==> config.mk <==
export PLATFORM = asap7
export DESIGN_NAME = fir_decim_fmt
export DESIGN_NICKNAME = d
export VERILOG_FILES = /design/src/rtl/fir_decim_fmt.sv
export SDC_FILE = /design/constraint.sdc
export NUM_CORES = 1
export LEC_CHECK = 0
export BUFFER_PORTS_ARGS = -buffer_cell BUFx2_ASAP7_75t_R
export CORE_ASPECT_RATIO = 0.7
export CORE_MARGIN = 1.2
export CORE_UTILIZATION = 39
export CORNER = BC
export DETAILED_ROUTE_END_ITERATION = 10
export MAX_ROUTING_LAYER = M5
export PLACE_DENSITY = 0.57
export SYNTH_ARGS = -nofsm -noshare
export SYNTH_HDL_FRONTEND = slang
export SYNTH_SLANG_ARGS = --single-unit
==> constraint.sdc <==
# times in ps, capacitances in fF
create_clock -name clk_main -period 240 [get_ports clk_main]
set_clock_uncertainty 15 [all_clocks]
set_input_delay 12 -clock clk_main [delete_from_list [all_inputs] [get_ports clk_main]]
set_output_delay 12 -clock clk_main [all_outputs]
set_load 2 [all_outputs]
==> src/rtl/fir_decim_fmt.sv <==
// FIR output stage: decimate by DECIM, round/saturate IN_WIDTH -> OUT_WIDTH,
// then buffer in a first-word-fall-through FIFO with sticky sat/drop status.
module fir_decim_fmt #(
  parameter int IN_WIDTH   = 18,
  parameter int OUT_WIDTH  = 16,
  parameter int DECIM      = 4,
  parameter int FIFO_DEPTH = 8
) (
  input  logic                        clk_main,
  input  logic                        rst_n,
  input  logic                        indata_vld,
  input  logic signed [IN_WIDTH-1:0]  data_in,
  input  logic                        phase_clr,
  output logic signed [OUT_WIDTH-1:0] data_out,
  output logic                        outdata_vld,
  input  logic                        outdata_rdy,
  output logic                        sat_flag,
  output logic                        drop_flag,
  output logic [15:0]                 drop_cnt,
  input  logic                        flag_clr
);

  localparam int SHIFT = IN_WIDTH - OUT_WIDTH;
  localparam int PW    = (DECIM > 1) ? $clog2(DECIM) : 1;
  localparam int AW    = $clog2(FIFO_DEPTH);
  localparam logic [PW-1:0] PHASE_LAST = PW'(DECIM - 1);
  localparam logic [AW:0]   FULL_CNT   = (AW + 1)'(FIFO_DEPTH);
  localparam logic signed [IN_WIDTH:0] RND  = {{IN_WIDTH{1'b0}}, 1'b1} << (SHIFT - 1);
  localparam logic signed [IN_WIDTH:0] OMAX = {{(SHIFT + 2){1'b0}}, {(OUT_WIDTH - 1){1'b1}}};
  localparam logic signed [IN_WIDTH:0] OMIN = {{(SHIFT + 2){1'b1}}, {(OUT_WIDTH - 1){1'b0}}};

  // Valid/ready: the head transfers on a clock edge where outdata_vld & outdata_rdy;
  // outdata_vld only falls after such a transfer and data_out holds while stalled.

  logic [PW-1:0]  phase_q, phase_d, phase_base;
  logic           keep;

  logic signed [IN_WIDTH:0]    rnd_sum, rnd_shr;
  logic signed [OUT_WIDTH-1:0] rnd_val;
  logic                        rnd_sat;

  logic                        s1_vld_q;
  logic signed [OUT_WIDTH-1:0] s1_data_q;

  logic signed [OUT_WIDTH-1:0] mem_q [FIFO_DEPTH];
  logic [AW-1:0]               wr_ptr_q, rd_ptr_q;
  logic [AW:0]                 count_q, count_d;
  logic signed [OUT_WIDTH-1:0] last_q;
  logic                        pop, full, push, drop_ev, sat_ev;

  logic        sat_q, sat_d, drop_q, drop_d;
  logic [15:0] drop_cnt_q, drop_cnt_d;

  // phase_clr makes the current sample behave as phase 0
  always_comb begin
    phase_base = phase_clr ? '0 : phase_q;
    keep       = indata_vld && (phase_base == '0);
    phase_d    = phase_q;
    if (indata_vld) begin
      phase_d = (phase_base == PHASE_LAST) ? '0 : phase_base + 1'b1;
    end else if (phase_clr) begin
      phase_d = '0;
    end
  end

  // Round half toward +inf with one guard bit, then clamp to the output range
  always_comb begin
    rnd_sum = {data_in[IN_WIDTH-1], data_in} + RND;
    rnd_shr = rnd_sum >>> SHIFT;
    rnd_sat = 1'b0;
    rnd_val = rnd_shr[OUT_WIDTH-1:0];
    if (rnd_shr > OMAX) begin
      rnd_val = OMAX[OUT_WIDTH-1:0];
      rnd_sat = 1'b1;
    end else if (rnd_shr < OMIN) begin
      rnd_val = OMIN[OUT_WIDTH-1:0];
      rnd_sat = 1'b1;
    end
  end

  assign outdata_vld = (count_q != '0);
  assign data_out    = outdata_vld ? mem_q[rd_ptr_q] : last_q;
  assign pop         = outdata_vld && outdata_rdy;
  assign full        = (count_q == FULL_CNT);
  assign push        = s1_vld_q && (!full || pop);
  assign drop_ev     = s1_vld_q && full && !pop;
  assign sat_ev      = keep && rnd_sat;

  always_comb begin
    count_d = count_q;
    case ({push, pop})
      2'b10:   count_d = count_q + 1'b1;
      2'b01:   count_d = count_q - 1'b1;
      default: count_d = count_q;
    endcase
  end

  // A coincident event beats flag_clr
  always_comb begin
    sat_d      = sat_q | sat_ev;
    drop_d     = drop_q | drop_ev;
    drop_cnt_d = drop_cnt_q;
    if (flag_clr) begin
      sat_d      = sat_ev;
      drop_d     = drop_ev;
      drop_cnt_d = drop_ev ? 16'd1 : 16'd0;
    end else if (drop_ev && (drop_cnt_q != 16'hFFFF)) begin
      drop_cnt_d = drop_cnt_q + 16'd1;
    end
  end

  always_ff @(posedge clk_main or negedge rst_n) begin
    if (!rst_n) begin
      phase_q    <= '0;
      s1_vld_q   <= 1'b0;
      s1_data_q  <= '0;
      wr_ptr_q   <= '0;
      rd_ptr_q   <= '0;
      count_q    <= '0;
      last_q     <= '0;
      sat_q      <= 1'b0;
      drop_q     <= 1'b0;
      drop_cnt_q <= '0;
    end else begin
      phase_q    <= phase_d;
      s1_vld_q   <= keep;
      s1_data_q  <= rnd_val;
      count_q    <= count_d;
      sat_q      <= sat_d;
      drop_q     <= drop_d;
      drop_cnt_q <= drop_cnt_d;
      if (push) wr_ptr_q <= wr_ptr_q + 1'b1;
      if (pop) begin
        rd_ptr_q <= rd_ptr_q + 1'b1;
        last_q   <= mem_q[rd_ptr_q];
      end
    end
  end

  always_ff @(posedge clk_main) begin
    if (push) mem_q[wr_ptr_q] <= s1_data_q;
  end

  assign sat_flag  = sat_q;
  assign drop_flag = drop_q;
  assign drop_cnt  = drop_cnt_q;

endmodule

-- Yosys cells after proc, flatten, opt, wreduce, memory -nomap -nowiden
Memories as Yosys holds them, arrays and structs flattened.
Index checks and enable logic that the tools add are counted.
- bits in registers: 63
- latch bits: 0
- RAM bits: 128
- bits in read-only memories: 0
- bits of input ports: 24
- logic and storage cells: 57
- memories kept: 1
- memory list (name ; depth ; bits a word ; rd ports ; clocked after Yosys merged registers in ; write ports ; line ; source):
    mem_q ; 8 ; 16 ; 1 ; 0 ; 1 ; 45 ; logic signed [OUT_WIDTH-1:0] mem_q [FIFO_DEPTH];
- add/sub/neg operators: 7
- multipliers: 0
- div/mod/pow operators: 0
- order comparisons: 2
- equal/unequal tests: 5
- shift operators: 0
- multiplexer cells: 16
- bitwise logic cells: 2
- reductions and logical operators: 14
- operators with widths (cell ; number):
    $mux 16 ; 5
    $add 18x3->19 const B ; 1
    $gt 17x16->1 const B ; 1
    $lt 17x16->1 const B ; 1
    $add 16x1->16 const B ; 1
    $ne 16x16->1 const B ; 1
    $pmux 4 s2 ; 1
    $logic_and 1x1->1 ; 7
    $mux 1 ; 7
    $add 3x1->3 const B ; 2
    $mux 2 ; 3
    $add 4x1->4 const B ; 1
    $eq 2x2->1 const B ; 2
    $eq 4x4->1 const B ; 1
    $reduce_bool 2->1 ; 2
    $reduce_bool 4->1 ; 1
    $sub 4x1->4 const B ; 1
    $add 2x1->2 const B ; 1
    $eq 2x1->1 const B ; 1
    $logic_not 1->1 ; 2
    $logic_not 2->1 ; 1
    $or 1x1->1 ; 2
    $logic_or 1x1->1 ; 1

-- Longest topological paths before layout
Gate-level depths: netlist of run 1.
- word-level depth: 7
- depth in mapped cells: 9
- mapped depth without buffers: 8

-- Least setup slack after synthesis of run 1
OpenSTA, ideal clock, no wires.
- kind: reg-to-reg
- from: reg count_q[2]
- to: mem mem_q[3][14]
- setup time: 15.0 ps
- arrival: 203.5 ps
- required time: 210.0 ps
- setup slack: 6.5 ps
- cell stages (with the launch flop): 7
- clock period less this slack: 233.5 ps
- path through: DFFASRHQNx1 AND3x4 AOI211x1 AND3x2 BUFx4f NAND2x1 OA21x2
- longest elaborated chain between the ends: 6
- elaborated cells on any way between the ends: 8
- those cells by class: eq/ne: 1; mux: 2; reduce/logical: 5
- RTL lines (what ; line ; source):
    from (decl) ; 47 ; logic [AW:0] count_q, count_d;
    from (signal assigned) ; 128 ; count_q <= count_d;
    $eq 4x4->1 or $reduce_bool 4->1 (tied branches) ; 84, 81 ;
    $logic_not 1->1 or $logic_and 1x1->1 (tied branches) ; 85, 83 ;
    $logic_or 1x1->1 * ; 85 ; assign push = s1_vld_q && (!full || pop);
    $logic_and 1x1->1 * ; 85 ;
    $mux 1 * ; 141 ; if (push) mem_q[wr_ptr_q] <= s1_data_q;
    $mux 1 (implied by the code) * ; 141 ;
    to (decl) ; 45 ;
Mark *: on every way between the ends. The rest lies on a longest branch, timed or not.

-- Worst setup path in the final report of run 1
- from: reg rd_ptr_q[1]
- to: out data_out[10]
- longest elaborated chain between the ends: 2
- RTL lines (what ; line ; source):
    from (decl) ; 46 ; logic [AW-1:0] wr_ptr_q, rd_ptr_q;
    from (signal assigned) ; 134 ; rd_ptr_q <= rd_ptr_q + 1'b1;
    $mem_v2 8x16 ; n/a ;
    $mux 16 ; 82 ; assign data_out = outdata_vld ? mem_q[rd_ptr_q] : last_q;
    to (decl) ; 14 ; output logic signed [OUT_WIDTH-1:0] data_out,
No other way between the ends.

==> metrics.cfg, run 1 <==
[status]
status = finished with violations
violations = setup timing

[logic_synthesis]
synth.area.top_cells = DFFHQNx1, DFFASRHQNx1, AOI21x1
synth_top_area_share_pct = 27.09
netlist_area_um2 = 137.8
synth_flop_cell = DFFHQNx1
yosysMostFrequentCell = DFFHQNx1
synthCells = 1017
synth_cell_type_count = 34
yosys_warnings = 1
seq_area_frac_synth_pct = 44.42
synth_common_cells = DFFHQNx1, NAND2x1, AOI21x1
async_flop_share_pct = 32.98
yosysTopAreaCell = DFFHQNx1
syn_area_per_cell_um2 = 0.1355
ys_ff_latch = 191

[setup_path]
path_buf_inv = 3
critPathCaptureType = output pin
cp_slowest_cell = DFFASRHQNx1
crit_type = flip-flop to output pin
critical_path.cell_chain = BUFx6f -> BUFx6f -> NAND2x1 -> OA211x2 -> AO21x1 -> OA21x2 -> AO21x1 -> BUFx2
worstPathRequired_ps = 213
slowest_delay_ps = 46
arrival_ps = 263
critPathTopFamily = compound AO/OA/AOI/OAI gates
cp_max_fo = 12
cp-start-kind = flip-flop

[route]
vias_per_cell = 7.134
wl_per_cell_um = 2.277
firstDrtPassIters = 4
drtIter0Drc = 222
ant_nets = 0
vias = 9816
drc = 0
drt-total-wl_um = 3133

[sta]
finalSetupViolCount = 16
min_period_ps = 289.8
slew_violations = 0
timing.final.hold_violations = 0
max_slew.worst_pin.slew_ps = 99.08
rsz0062_at_grt = true
max_freq_mhz = 3451
slew_headroom_pct = 69.04
layout_setup_ws_ps = -49.81
fin_tns_setup_ps = -697.3
fin_crit_sh_pct = 120.8
hold_slack_ps = 2.681

[global_routing]
grt_first_pass_wirelength_um = 4760
grt_util_all_layers_pct = 11.16
grt_max_degree = 41
grt_pass1_vias = 8676
gr-total-overflow = 0

[floorplan]
chipHeight_um = 18.13
start_util_pct = 39.95
io_pins = 59
die_width_um = 24.87
fp-row-count = 57
dieArea_um2 = 450.7
core_area_um2 = 344.9

[clock_network]
worstSkewPairLatency_ps = 63
cts_tree = done
h-tree-depth = 4
cts_max_path_buffers = 2
numClockSinks = 191
cts-root-buf = BUFx8
cts-buffers-inserted = 17
clkTransAtPathRegs_ps = 12

[layout]
layout-drive-gt1-share_pct = 39.14
nNetsFinal = 1274
diodes = 0
finalCoreUtilization_pct = 47.66
area_growth_pct = 19.30

[power_and_ir_drop]
p_clk_share_pct = 20.6
pwr-share-seq_pct = 35.7
intPower_mw = 4.382
combPwrFrac_pct = 43.6
finalPower_mw = 6.668
p_switching_mw = 2.286
switching_share_pct = 34.28
power.density_nw_per_um2 = 40560
p_leak_nw = 97.17
ir_drop_mv = 10.57

[hold_path]
hp-class = input port to flip-flop

[placement]
gp_congestion = 0.5944
hpwl_um = 2103
portBuffers = 57

[run]
drv_cap = 0

==> cell usage in the layout, fill, tap and decap left out, types with 6 or more instances in the layout <==
| cell | count |
|---|---|
| BUFx2 | 164 |
| DFFHQNx1 | 128 |
| NAND2x1 | 101 |
| AOI21x1 | 96 |
| INVx1 | 91 |
| OA21x2 | 74 |
| AND3x1 | 67 |
| DFFASRHQNx1 | 63 |
| TIEHIx1 | 63 |
| AND2x2 | 56 |
| OA211x2 | 52 |
| AO21x1 | 50 |
| BUFx3 | 48 |
| NOR2x1 | 29 |
| OAI21x1 | 27 |
| OR3x1 | 25 |
| OR2x2 | 22 |
| XNOR2x2 | 16 |
| BUFx16f | 16 |
| BUFx6f | 14 |
| OR4x1 | 8 |
| AND4x1 | 6 |
==> metal layers <==
metal | up-vias | GRT usage [%] | wire length, um
M6 | 0 | - | 0
M2 | 5588 | 22.88 | 1529
M4 | 57 | 2.159 | 175
M7 | - | - | 0
M5 | 0 | 1.659 | 52
M1 | 3796 | - | -
M3 | 375 | 15.34 | 1376
==> worst paths after layout <==
kind,end,startpoint,slack [ps],cells past startpoint
max in group asynchronous,last_q[8],rst_n,171,6
setup reg to reg,drop_cnt[14],drop_cnt[6],8,6
min in group asynchronous,drop_cnt[1],rst_n,9,7
hold / removal,s1_data_q[3],data_in[4],3,5
setup / recovery,data_out[10],rd_ptr_q[1],-50,8
hold reg to reg,mem_q[6][12],mem_q[6][12],21,1
==> power by group through the flow <==
| stage | Clock, mW | Combinational [mW] | Sequential [mW] |
|---|---|---|---|
| floorplan | 0 | 2.34 | 2.36 |
| detailed placement | 0 | 2.79 | 2.43 |
| CTS | 1.39 | 2.89 | 2.39 |
| finish | 1.38 | 2.91 | 2.38 |
| global route | 1.42 | 3.04 | 2.41 |
| global placement | 0 | 2.78 | 2.43 |
==> repair_timing <==
item                       CTS  global route
pin swaps                    1             5
setup endpoints to repair   29            55
hold buffers               110             0
hold endpoints to repair   106             0
gates resized for setup      8             8
setup buffers                5             5
==> tightest hold or removal path: cells and delay by family <==
kind	cells	cell delay [ps]
simple gates	1	35
buf+inv	3	35
compound gates	1	8
==> cell families after synthesis <==
logic type / Yosys count / share of synthesized area (%)
fa+ha+maj: 1 / 0.1481
xor+xnor: 20 / 2.328
simple gates: 329 / 21.51
compound gates: 306 / 24.36
buf+inv: 169 / 7.206
other cells: 1 / 0.03174
flops: 191 / 44.42
==> area by class of cell <==
cell class / count / area [um^2]
clock inverter: 6 / 0.4957
timing repair buffer: 228 / 18.71
fill: 1762 / 180.5
multi-input combinational: 656 / 66.69
tap: 114 / 3.324
tie: 63 / 2.756
clock buffer: 26 / 7.173
sequential: 191 / 61.21
inverter: 92 / 4.039
==> sequential cells by signal, indices dropped and copies added (netlist names) <==
| register | flops |
|---|---|
| count_q | 4 |
| sat_flag | 1 |
| drop_flag | 1 |
| drop_cnt | 16 |
| mem_q | 128 |
| last_q | 16 |
| rd_ptr_q | 3 |
| s1_vld_q | 1 |
| phase_q | 2 |
| wr_ptr_q | 3 |
| s1_data_q | 16 |
==> per-stage QoR <==
stage                     cell area (um^2)  worst slack, ps  cells
after floorplan                      140.5            6.496   1079
after global placement               147.2           -3.603   1224
after detailed placement             147.2           -8.703   1224
after CTS                            163.6           -45.91   1371
after global routing                 164.4           -56.17   1376
final                                164.4           -49.81   1376
(Power assumes the default switching activity.)
==> run 2, diff against run 1 <==
--- a/config.mk
+++ b/config.mk
@@ -13,6 +13,8 @@
 export DETAILED_ROUTE_END_ITERATION = 10
 export MAX_ROUTING_LAYER = M5
 export PLACE_DENSITY = 0.57
+export SKIP_LAST_GASP = 1
+export SLEW_MARGIN = 20
 export SYNTH_ARGS = -nofsm -noshare
 export SYNTH_HDL_FRONTEND = slang
 export SYNTH_SLANG_ARGS = --single-unit
==> run 2 against run 1 <==
The run still ends with setup timing unresolved. Fmax increased by 0.13%. Via count decreased by 0.49%. Non-clock buffer count unchanged. Cell count unchanged. Power decreased by 0.22%. Sequential share of layout area about the same. Count of clock-buffer cells in the layout unchanged. Core utilization about the same. Setup slack improved by 0.37 ps. Critical path type unchanged. Largest cell class unchanged. Largest power group unchanged. Highest routed layer unchanged.
==> metrics.cfg, run 2 (synthesis results as in run 1) <==
[placement]
portBuffers = 57  ; unchanged
dp.cells = 1224  ; unchanged
placedInstanceArea_um2 = 147.2  ; unchanged
gp_congestion = 0.5944  ; unchanged
place_ws_ps = -8.703  ; unchanged
hpwl_um = 2103  ; unchanged

[setup_path]
timing.reg2reg.setup_slack_ps = 7  ; about the same
rr_startpoint = drop_cnt[6]
cp_max_fo = 12  ; unchanged
r2r-end = drop_cnt[14]
worstPathRequired_ps = 213  ; about the same
arrival_ps = 262  ; about the same
slowest_delay_ps = 46  ; about the same
cp_slowest_cell = DFFASRHQNx1
cp-start-kind = flip-flop
crit_type = flip-flop to output pin
critical_path.cell_chain = BUFx6f -> BUFx6f -> NAND2x1 -> OA211x2 -> AO21x1 -> OA21x2 -> AO21x1 -> BUFx2
path_buf_inv = 3  ; unchanged
critPathCaptureType = output pin
critPathTopFamily = compound AO/OA/AOI/OAI gates
reg2reg_depth = 6  ; unchanged

[layout]
layout_common_cells = BUFx2, DFFHQNx1, NAND2x1, AOI21x1, INVx1
stdcell_count = 1376  ; unchanged
nNetsFinal = 1274  ; unchanged
area_growth_pct = 19.21  ; about the same
finalCoreUtilization_pct = 47.63  ; about the same
top_register = mem_q
stdcell_area_um2 = 164.3  ; about the same
layout-drive-gt1-share_pct = 39.14  ; unchanged
largest_reg_flops = 128  ; unchanged
layout_commonest_cell = BUFx2
diodes = 0  ; unchanged

[hold_path]
min-delay-start = data_in[4]
holdPathEnd = s1_data_q[3]
hold_path_depth = 5  ; unchanged
hp-class = input port to flip-flop

[sta]
layout_setup_ws_ps = -49.44  ; +0.3735 ps
finalSetupViolCount = 16  ; unchanged
slew_headroom_pct = 69.17  ; +0.14 points
max_slew.worst_pin.slew_ps = 98.64  ; -0.4402 ps
fin_crit_sh_pct = 120.6  ; -0.16 points
timing.final.hold_violations = 0  ; unchanged
fin_tns_setup_ps = -700.2  ; -2.843 ps
slew_violations = 0  ; unchanged
hold_slack_ps = 2.587  ; -0.09407 ps
rsz0062_at_grt = true
max_freq_mhz = 3455  ; +0.13%
min_period_ps = 289.4  ; -0.3735 ps

[floorplan]
chipHeight_um = 18.13  ; unchanged
core_area_um2 = 344.9  ; unchanged
start_util_pct = 39.95  ; unchanged
io_pins = 59  ; unchanged
fp-row-count = 57  ; unchanged
die_width_um = 24.87  ; unchanged
dieArea_um2 = 450.7  ; unchanged

[clock_network]
numClockSinks = 191  ; unchanged
cts_max_path_buffers = 2  ; unchanged
worstSkewPairLatency_ps = 63  ; about the same
cts-root-buf = BUFx8
h-tree-depth = 4  ; unchanged
cts-buffers-inserted = 17  ; unchanged
cts_tree = done
clkTransAtPathRegs_ps = 12  ; about the same

[global_routing]
gr-total-overflow = 0  ; unchanged
grt_util_all_layers_pct = 11.16  ; unchanged
grt_first_pass_wirelength_um = 4760  ; unchanged
grt_max_degree = 41  ; unchanged
grt_pass1_vias = 8679  ; +0.035%

[power_and_ir_drop]
ir_drop_mv = 10.59  ; +0.14%
power.density_nw_per_um2 = 40500  ; -0.15%
p_leak_nw = 96.93  ; -0.25%
finalPower_mw = 6.654  ; -0.22%

[route]
ant_nets = 0  ; unchanged
drt-total-wl_um = 3130  ; about the same
drc = 0  ; unchanged
firstDrtPassIters = 4  ; unchanged
vias_per_cell = 7.099  ; -0.49%
drtIter0Drc = 213  ; -4.1%
wl_per_cell_um = 2.275  ; about the same
vias = 9768  ; -0.49%

[run]
drv_cap = 0  ; unchanged

[status]
violations = setup timing
status = finished with violations

-- run 2: cell type report --
class / instances / area (um^2)
Timing Repair Buffer: 228 / 18.59
Inverter: 92 / 4.039
Fill cell: 1763 / 180.6
Tie cell: 63 / 2.756
Tap cell: 114 / 3.324
Clock inverter: 6 / 0.4957
Multi-Input combinational cell: 656 / 66.69
Sequential cell: 191 / 61.21
Clock buffer: 26 / 7.173
-- run 2: layer usage --
metal	wire, um	global-route usage, %	part of all wire (%)
M2	1532	22.88	49
M3	1375	15.34	44
M4	169	2.159	5.4
M5	52	1.659	1.7
M6	0	-	0
M7	0	-	0
-- run 2: power breakdown --
part           total [mW]  internal (mW)  switching, mW
clock                1.38          0.862          0.514
combinational        2.90           1.51           1.39
sequential           2.38           2.00          0.382
total                6.65           4.37           2.28
-- run 2: worst max path at each step --
stage                     start  cells after the start      endpoint  slack [ps]
floorplan            count_q[2]                      6  mem_q[3][14]           6
global placement     count_q[3]                      5  mem_q[6][13]          -4
detailed placement   count_q[3]                      5   mem_q[6][1]          -9
CTS                 rd_ptr_q[1]                      8  data_out[13]         -46
global route        rd_ptr_q[1]                      8  data_out[10]         -56
finish              rd_ptr_q[1]                      8  data_out[10]         -49
-- run 2: tightest hold or removal path, stage by stage --
cell and delay [ps]:
BUFx2 10, BUFx2 12, AND5x1 35, OAI21x1 8, BUFx2 13
-- run 2: timing repair --
| action | in CTS | in global routing |
|---|---|---|
| hold endpoints to repair | 106 | 0 |
| pin swaps | 0 | 6 |
| setup buffers | 5 | 5 |
| endpoints found under the setup margin | 29 | 51 |
| gates resized for setup | 6 | 4 |
| hold buffers | 110 | 0 |
==> run 3, diff against run 2 <==
--- a/config.mk
+++ b/config.mk
@@ -5,7 +5,9 @@
 export SDC_FILE = /design/constraint.sdc
 export NUM_CORES = 1
 export LEC_CHECK = 0
+export ABC_AREA = 1
 export BUFFER_PORTS_ARGS = -buffer_cell BUFx2_ASAP7_75t_R
+export CAP_MARGIN = 10
 export CORE_ASPECT_RATIO = 0.7
 export CORE_MARGIN = 1.2
 export CORE_UTILIZATION = 39
==> run 3 against run 2 <==
The run still ends with setup timing unresolved. Clock power up 3%. Core utilization rose by 0.56 points. Combinational power is 22% higher. Sequential share of layout area is 2.5 points lower. Critical path type unchanged.
==> metrics.cfg, run 3 <==
[hold_path]
hp-class = input port to asynchronous set/reset pin

[status]
violations = setup timing
status = finished with violations

[logic_synthesis]
synthCells = 1092  ; +7.4%
async_flop_share_pct = 32.98  ; unchanged
synth.area.top_cells = DFFHQNx1, DFFASRHQNx1, OAI21x1
syn_area_per_cell_um2 = 0.1322  ; -2.4%
synth_flop_cell = DFFHQNx1
yosys_warnings = 1  ; unchanged
seq_area_frac_synth_pct = 42.40  ; -2.0 points
synth_cell_type_count = 30  ; -12%
yosysMostFrequentCell = AO21x1
synth_common_cells = AO21x1, OAI21x1, DFFHQNx1
netlist_area_um2 = 144.4  ; +4.8%
yosysTopAreaCell = DFFHQNx1
ys_ff_latch = 191  ; unchanged
synth_top_area_share_pct = 25.86  ; -1.2 points

[placement]
portBuffers = 57  ; unchanged
dp.cells = 1312  ; +7.2%
gp_congestion = 0.5902  ; -0.71%
place_ws_ps = 8.154  ; +16.86 ps
hpwl_um = 2191  ; +4.2%

[floorplan]
die_width_um = 25.40  ; +2.1%
chipHeight_um = 18.50  ; +2.0%
io_pins = 59  ; unchanged
fp-row-count = 59  ; +3.5%
core_area_um2 = 365.6  ; +6.0%
dieArea_um2 = 469.7  ; +4.2%
start_util_pct = 39.49  ; -0.47 points

[route]
drc = 0  ; unchanged
vias = 10146  ; +3.9%
vias_per_cell = 6.823  ; -3.9%
drt-total-wl_um = 3232  ; +3.3%
drtIter0Drc = 176  ; -17%
firstDrtPassIters = 4  ; unchanged
ant_nets = 0  ; unchanged
wl_per_cell_um = 2.174  ; -4.4%

[power_and_ir_drop]
ir_drop_mv = 11.98  ; +13%
power.density_nw_per_um2 = 41310  ; +2.0%
p_leak_nw = 97.55  ; +0.63%

[layout]
stdcell_count = 1487  ; +8.1%
fillers = 1905  ; +8.1%
largest_reg_flops = 128  ; unchanged
diodes = 0  ; unchanged
layout_common_cells = AO21x1, OAI21x1, BUFx2, DFFHQNx1, NAND2x1
top_register = mem_q
nNetsFinal = 1381  ; +8.4%
area_growth_pct = 22.06
layout_commonest_cell = AO21x1
layout-drive-gt1-share_pct = 25.93  ; -13 points

[global_routing]
grt_util_all_layers_pct = 11.03  ; -0.13 points
gr-total-overflow = 0  ; unchanged
grt_max_degree = 30  ; -27%
grt_pass1_vias = 9065  ; +4.4%
grt_first_pass_wirelength_um = 4987  ; +4.8%

[sta]
fin_crit_sh_pct = 110.2  ; -10 points
max_slew.worst_pin.slew_ps = 133.7  ; +35.02 ps
layout_setup_ws_ps = -24.59  ; +24.85 ps
timing.final.hold_violations = 0  ; unchanged
slew_violations = 0  ; unchanged
rsz0062_at_grt = true
min_period_ps = 264.6  ; -24.85 ps
max_freq_mhz = 3779  ; +9.4%
finalSetupViolCount = 16  ; unchanged
slew_headroom_pct = 58.23  ; -11 points

[setup_path]
cp_max_fo = 8  ; -4
critPathCaptureType = output pin
r2r-end = mem_q[4][7]
timing.reg2reg.setup_slack_ps = 1  ; -5 ps
arrival_ps = 238  ; -25 ps
rr_startpoint = count_q[1]
reg2reg_depth = 9  ; +3
worstPathRequired_ps = 213  ; about the same
crit_type = flip-flop to output pin
cp-start-kind = flip-flop

[run]
drv_cap = 0  ; unchanged

[clock_network]
numClockSinks = 191  ; unchanged
cts_max_path_buffers = 2  ; unchanged
cts-root-buf = BUFx8
cts-buffers-inserted = 17  ; unchanged
cts_tree = done
worstSkewPairLatency_ps = 62  ; about the same
h-tree-depth = 4  ; unchanged
clkTransAtPathRegs_ps = 13  ; about the same

[run 3: changes by cell type after synthesis, sizes merged, moves of 12 or more]
| cell | before | now |
|---|---|---|
| AOI21 | 96 | 44 |
| OR2 | 22 | 2 |
| AND2 | 56 | 17 |
| XNOR2 | 16 | 4 |
| INV | 92 | 114 |
| AND3 | 70 | 9 |
| OA211 | 52 | 1 |
| NOR2 | 29 | 80 |
| OR3 | 25 | 2 |
| OA21 | 74 | 4 |
| NAND2 | 106 | 128 |
| AO21 | 50 | 193 |
| OAI21 | 27 | 186 |
[run 3: final cells by class]
class,count,area (um^2),share of cell area (%)
multi-input combinational,709,72.83,41.33
sequential,191,61.21,34.74
timing repair buffer,260,22.64,12.85
clock buffer,24,7.246,4.113
inverter,114,5.132,2.913
tap,118,3.441,1.953
tie,63,2.756,1.564
clock inverter,8,0.9477,0.5379
[run 3: timing repair]
action	in CTS	in global routing
hold endpoints to repair	108	0
gates resized for setup	37	27
setup endpoints to repair	17	18
setup buffers	19	11
hold buffers	106	0
pin swaps	21	20
gates cloned	4	3
[run 3: how the worst max path moves through the flow]
stage | start | to | slack (ps) | cells past startpoint
finish | rd_ptr_q[0] | data_out[12] | -25 | 9
global placement | rd_ptr_q[0] | data_out[12] | 12 | 7
CTS | rd_ptr_q[0] | data_out[14] | -24 | 9
global route | rd_ptr_q[0] | data_out[8] | -35 | 9
floorplan | count_q[2] | count_q[2] | -0.3 | 10
detailed placement | rd_ptr_q[0] | data_out[12] | 8 | 7
[run 3: critical path, cell delays in order (launching register included)]
cell         delay, ps
DFFASRHQNx1         42
BUFx6f              19
BUFx6f              16
BUFx12f             14
AO21x1              16
AO21x1              18
AOI21x1             13
OAI21x1             13
OAI21x1              8
BUFx3               16
[run 3: cells by family (layout without fill, tap and decap cells)]
logic type / count (synthesis) / count (layout) / synth area share, %
compound gates: 437 / 437 / 31.55
fa+ha+maj: 1 / 1 / 0.1414
other cells: 1 / 63 / 0.03030
xor+xnor: 16 / 16 / 1.778
simple gates: 255 / 255 / 16.39
buf+inv: 191 / 406 / 7.706
flops: 191 / 191 / 42.40
[run 3: power by group]
group	total [mW]	internal (mW)	switching (mW)
registers	2.31	2.03	0.279
logic	3.55	1.60	1.95
clock network	1.42	0.893	0.529
total	7.28	4.52	2.76
[run 3: metrics by stage]
stage | util [%] | cell area, um^2 | TNS, ps | hold WS, ps | power (mW)
5_1_grt | 48.20 | 176.2 | -650.1 | 2.145 | 7.538
2_1_floorplan | - | 147.1 | -0.2558 | -19.90 | 4.953
6_report | 48.20 | 176.2 | -345.9 | 2.911 | 7.278
4_1_cts | 47.51 | 173.7 | -367.6 | 0.1187 | 7.153
3_5_place_dp | 42.31 | 154.7 | 0 | 6.689 | 5.487
3_3_place_gp | 42.31 | 154.7 | 0 | 6.793 | 5.473
[run 3: metal layers]
| layer | GRT usage, % | routed length [um] | vias up |
|---|---|---|---|
| M1 | - | - | 4035 |
| M2 | 23.30 | 1562 | 5612 |
| M3 | 14.49 | 1363 | 444 |
| M4 | 2.441 | 255 | 55 |
| M5 | 1.450 | 51 | 0 |
| M6 | - | 0 | 0 |
| M7 | - | 0 | - |
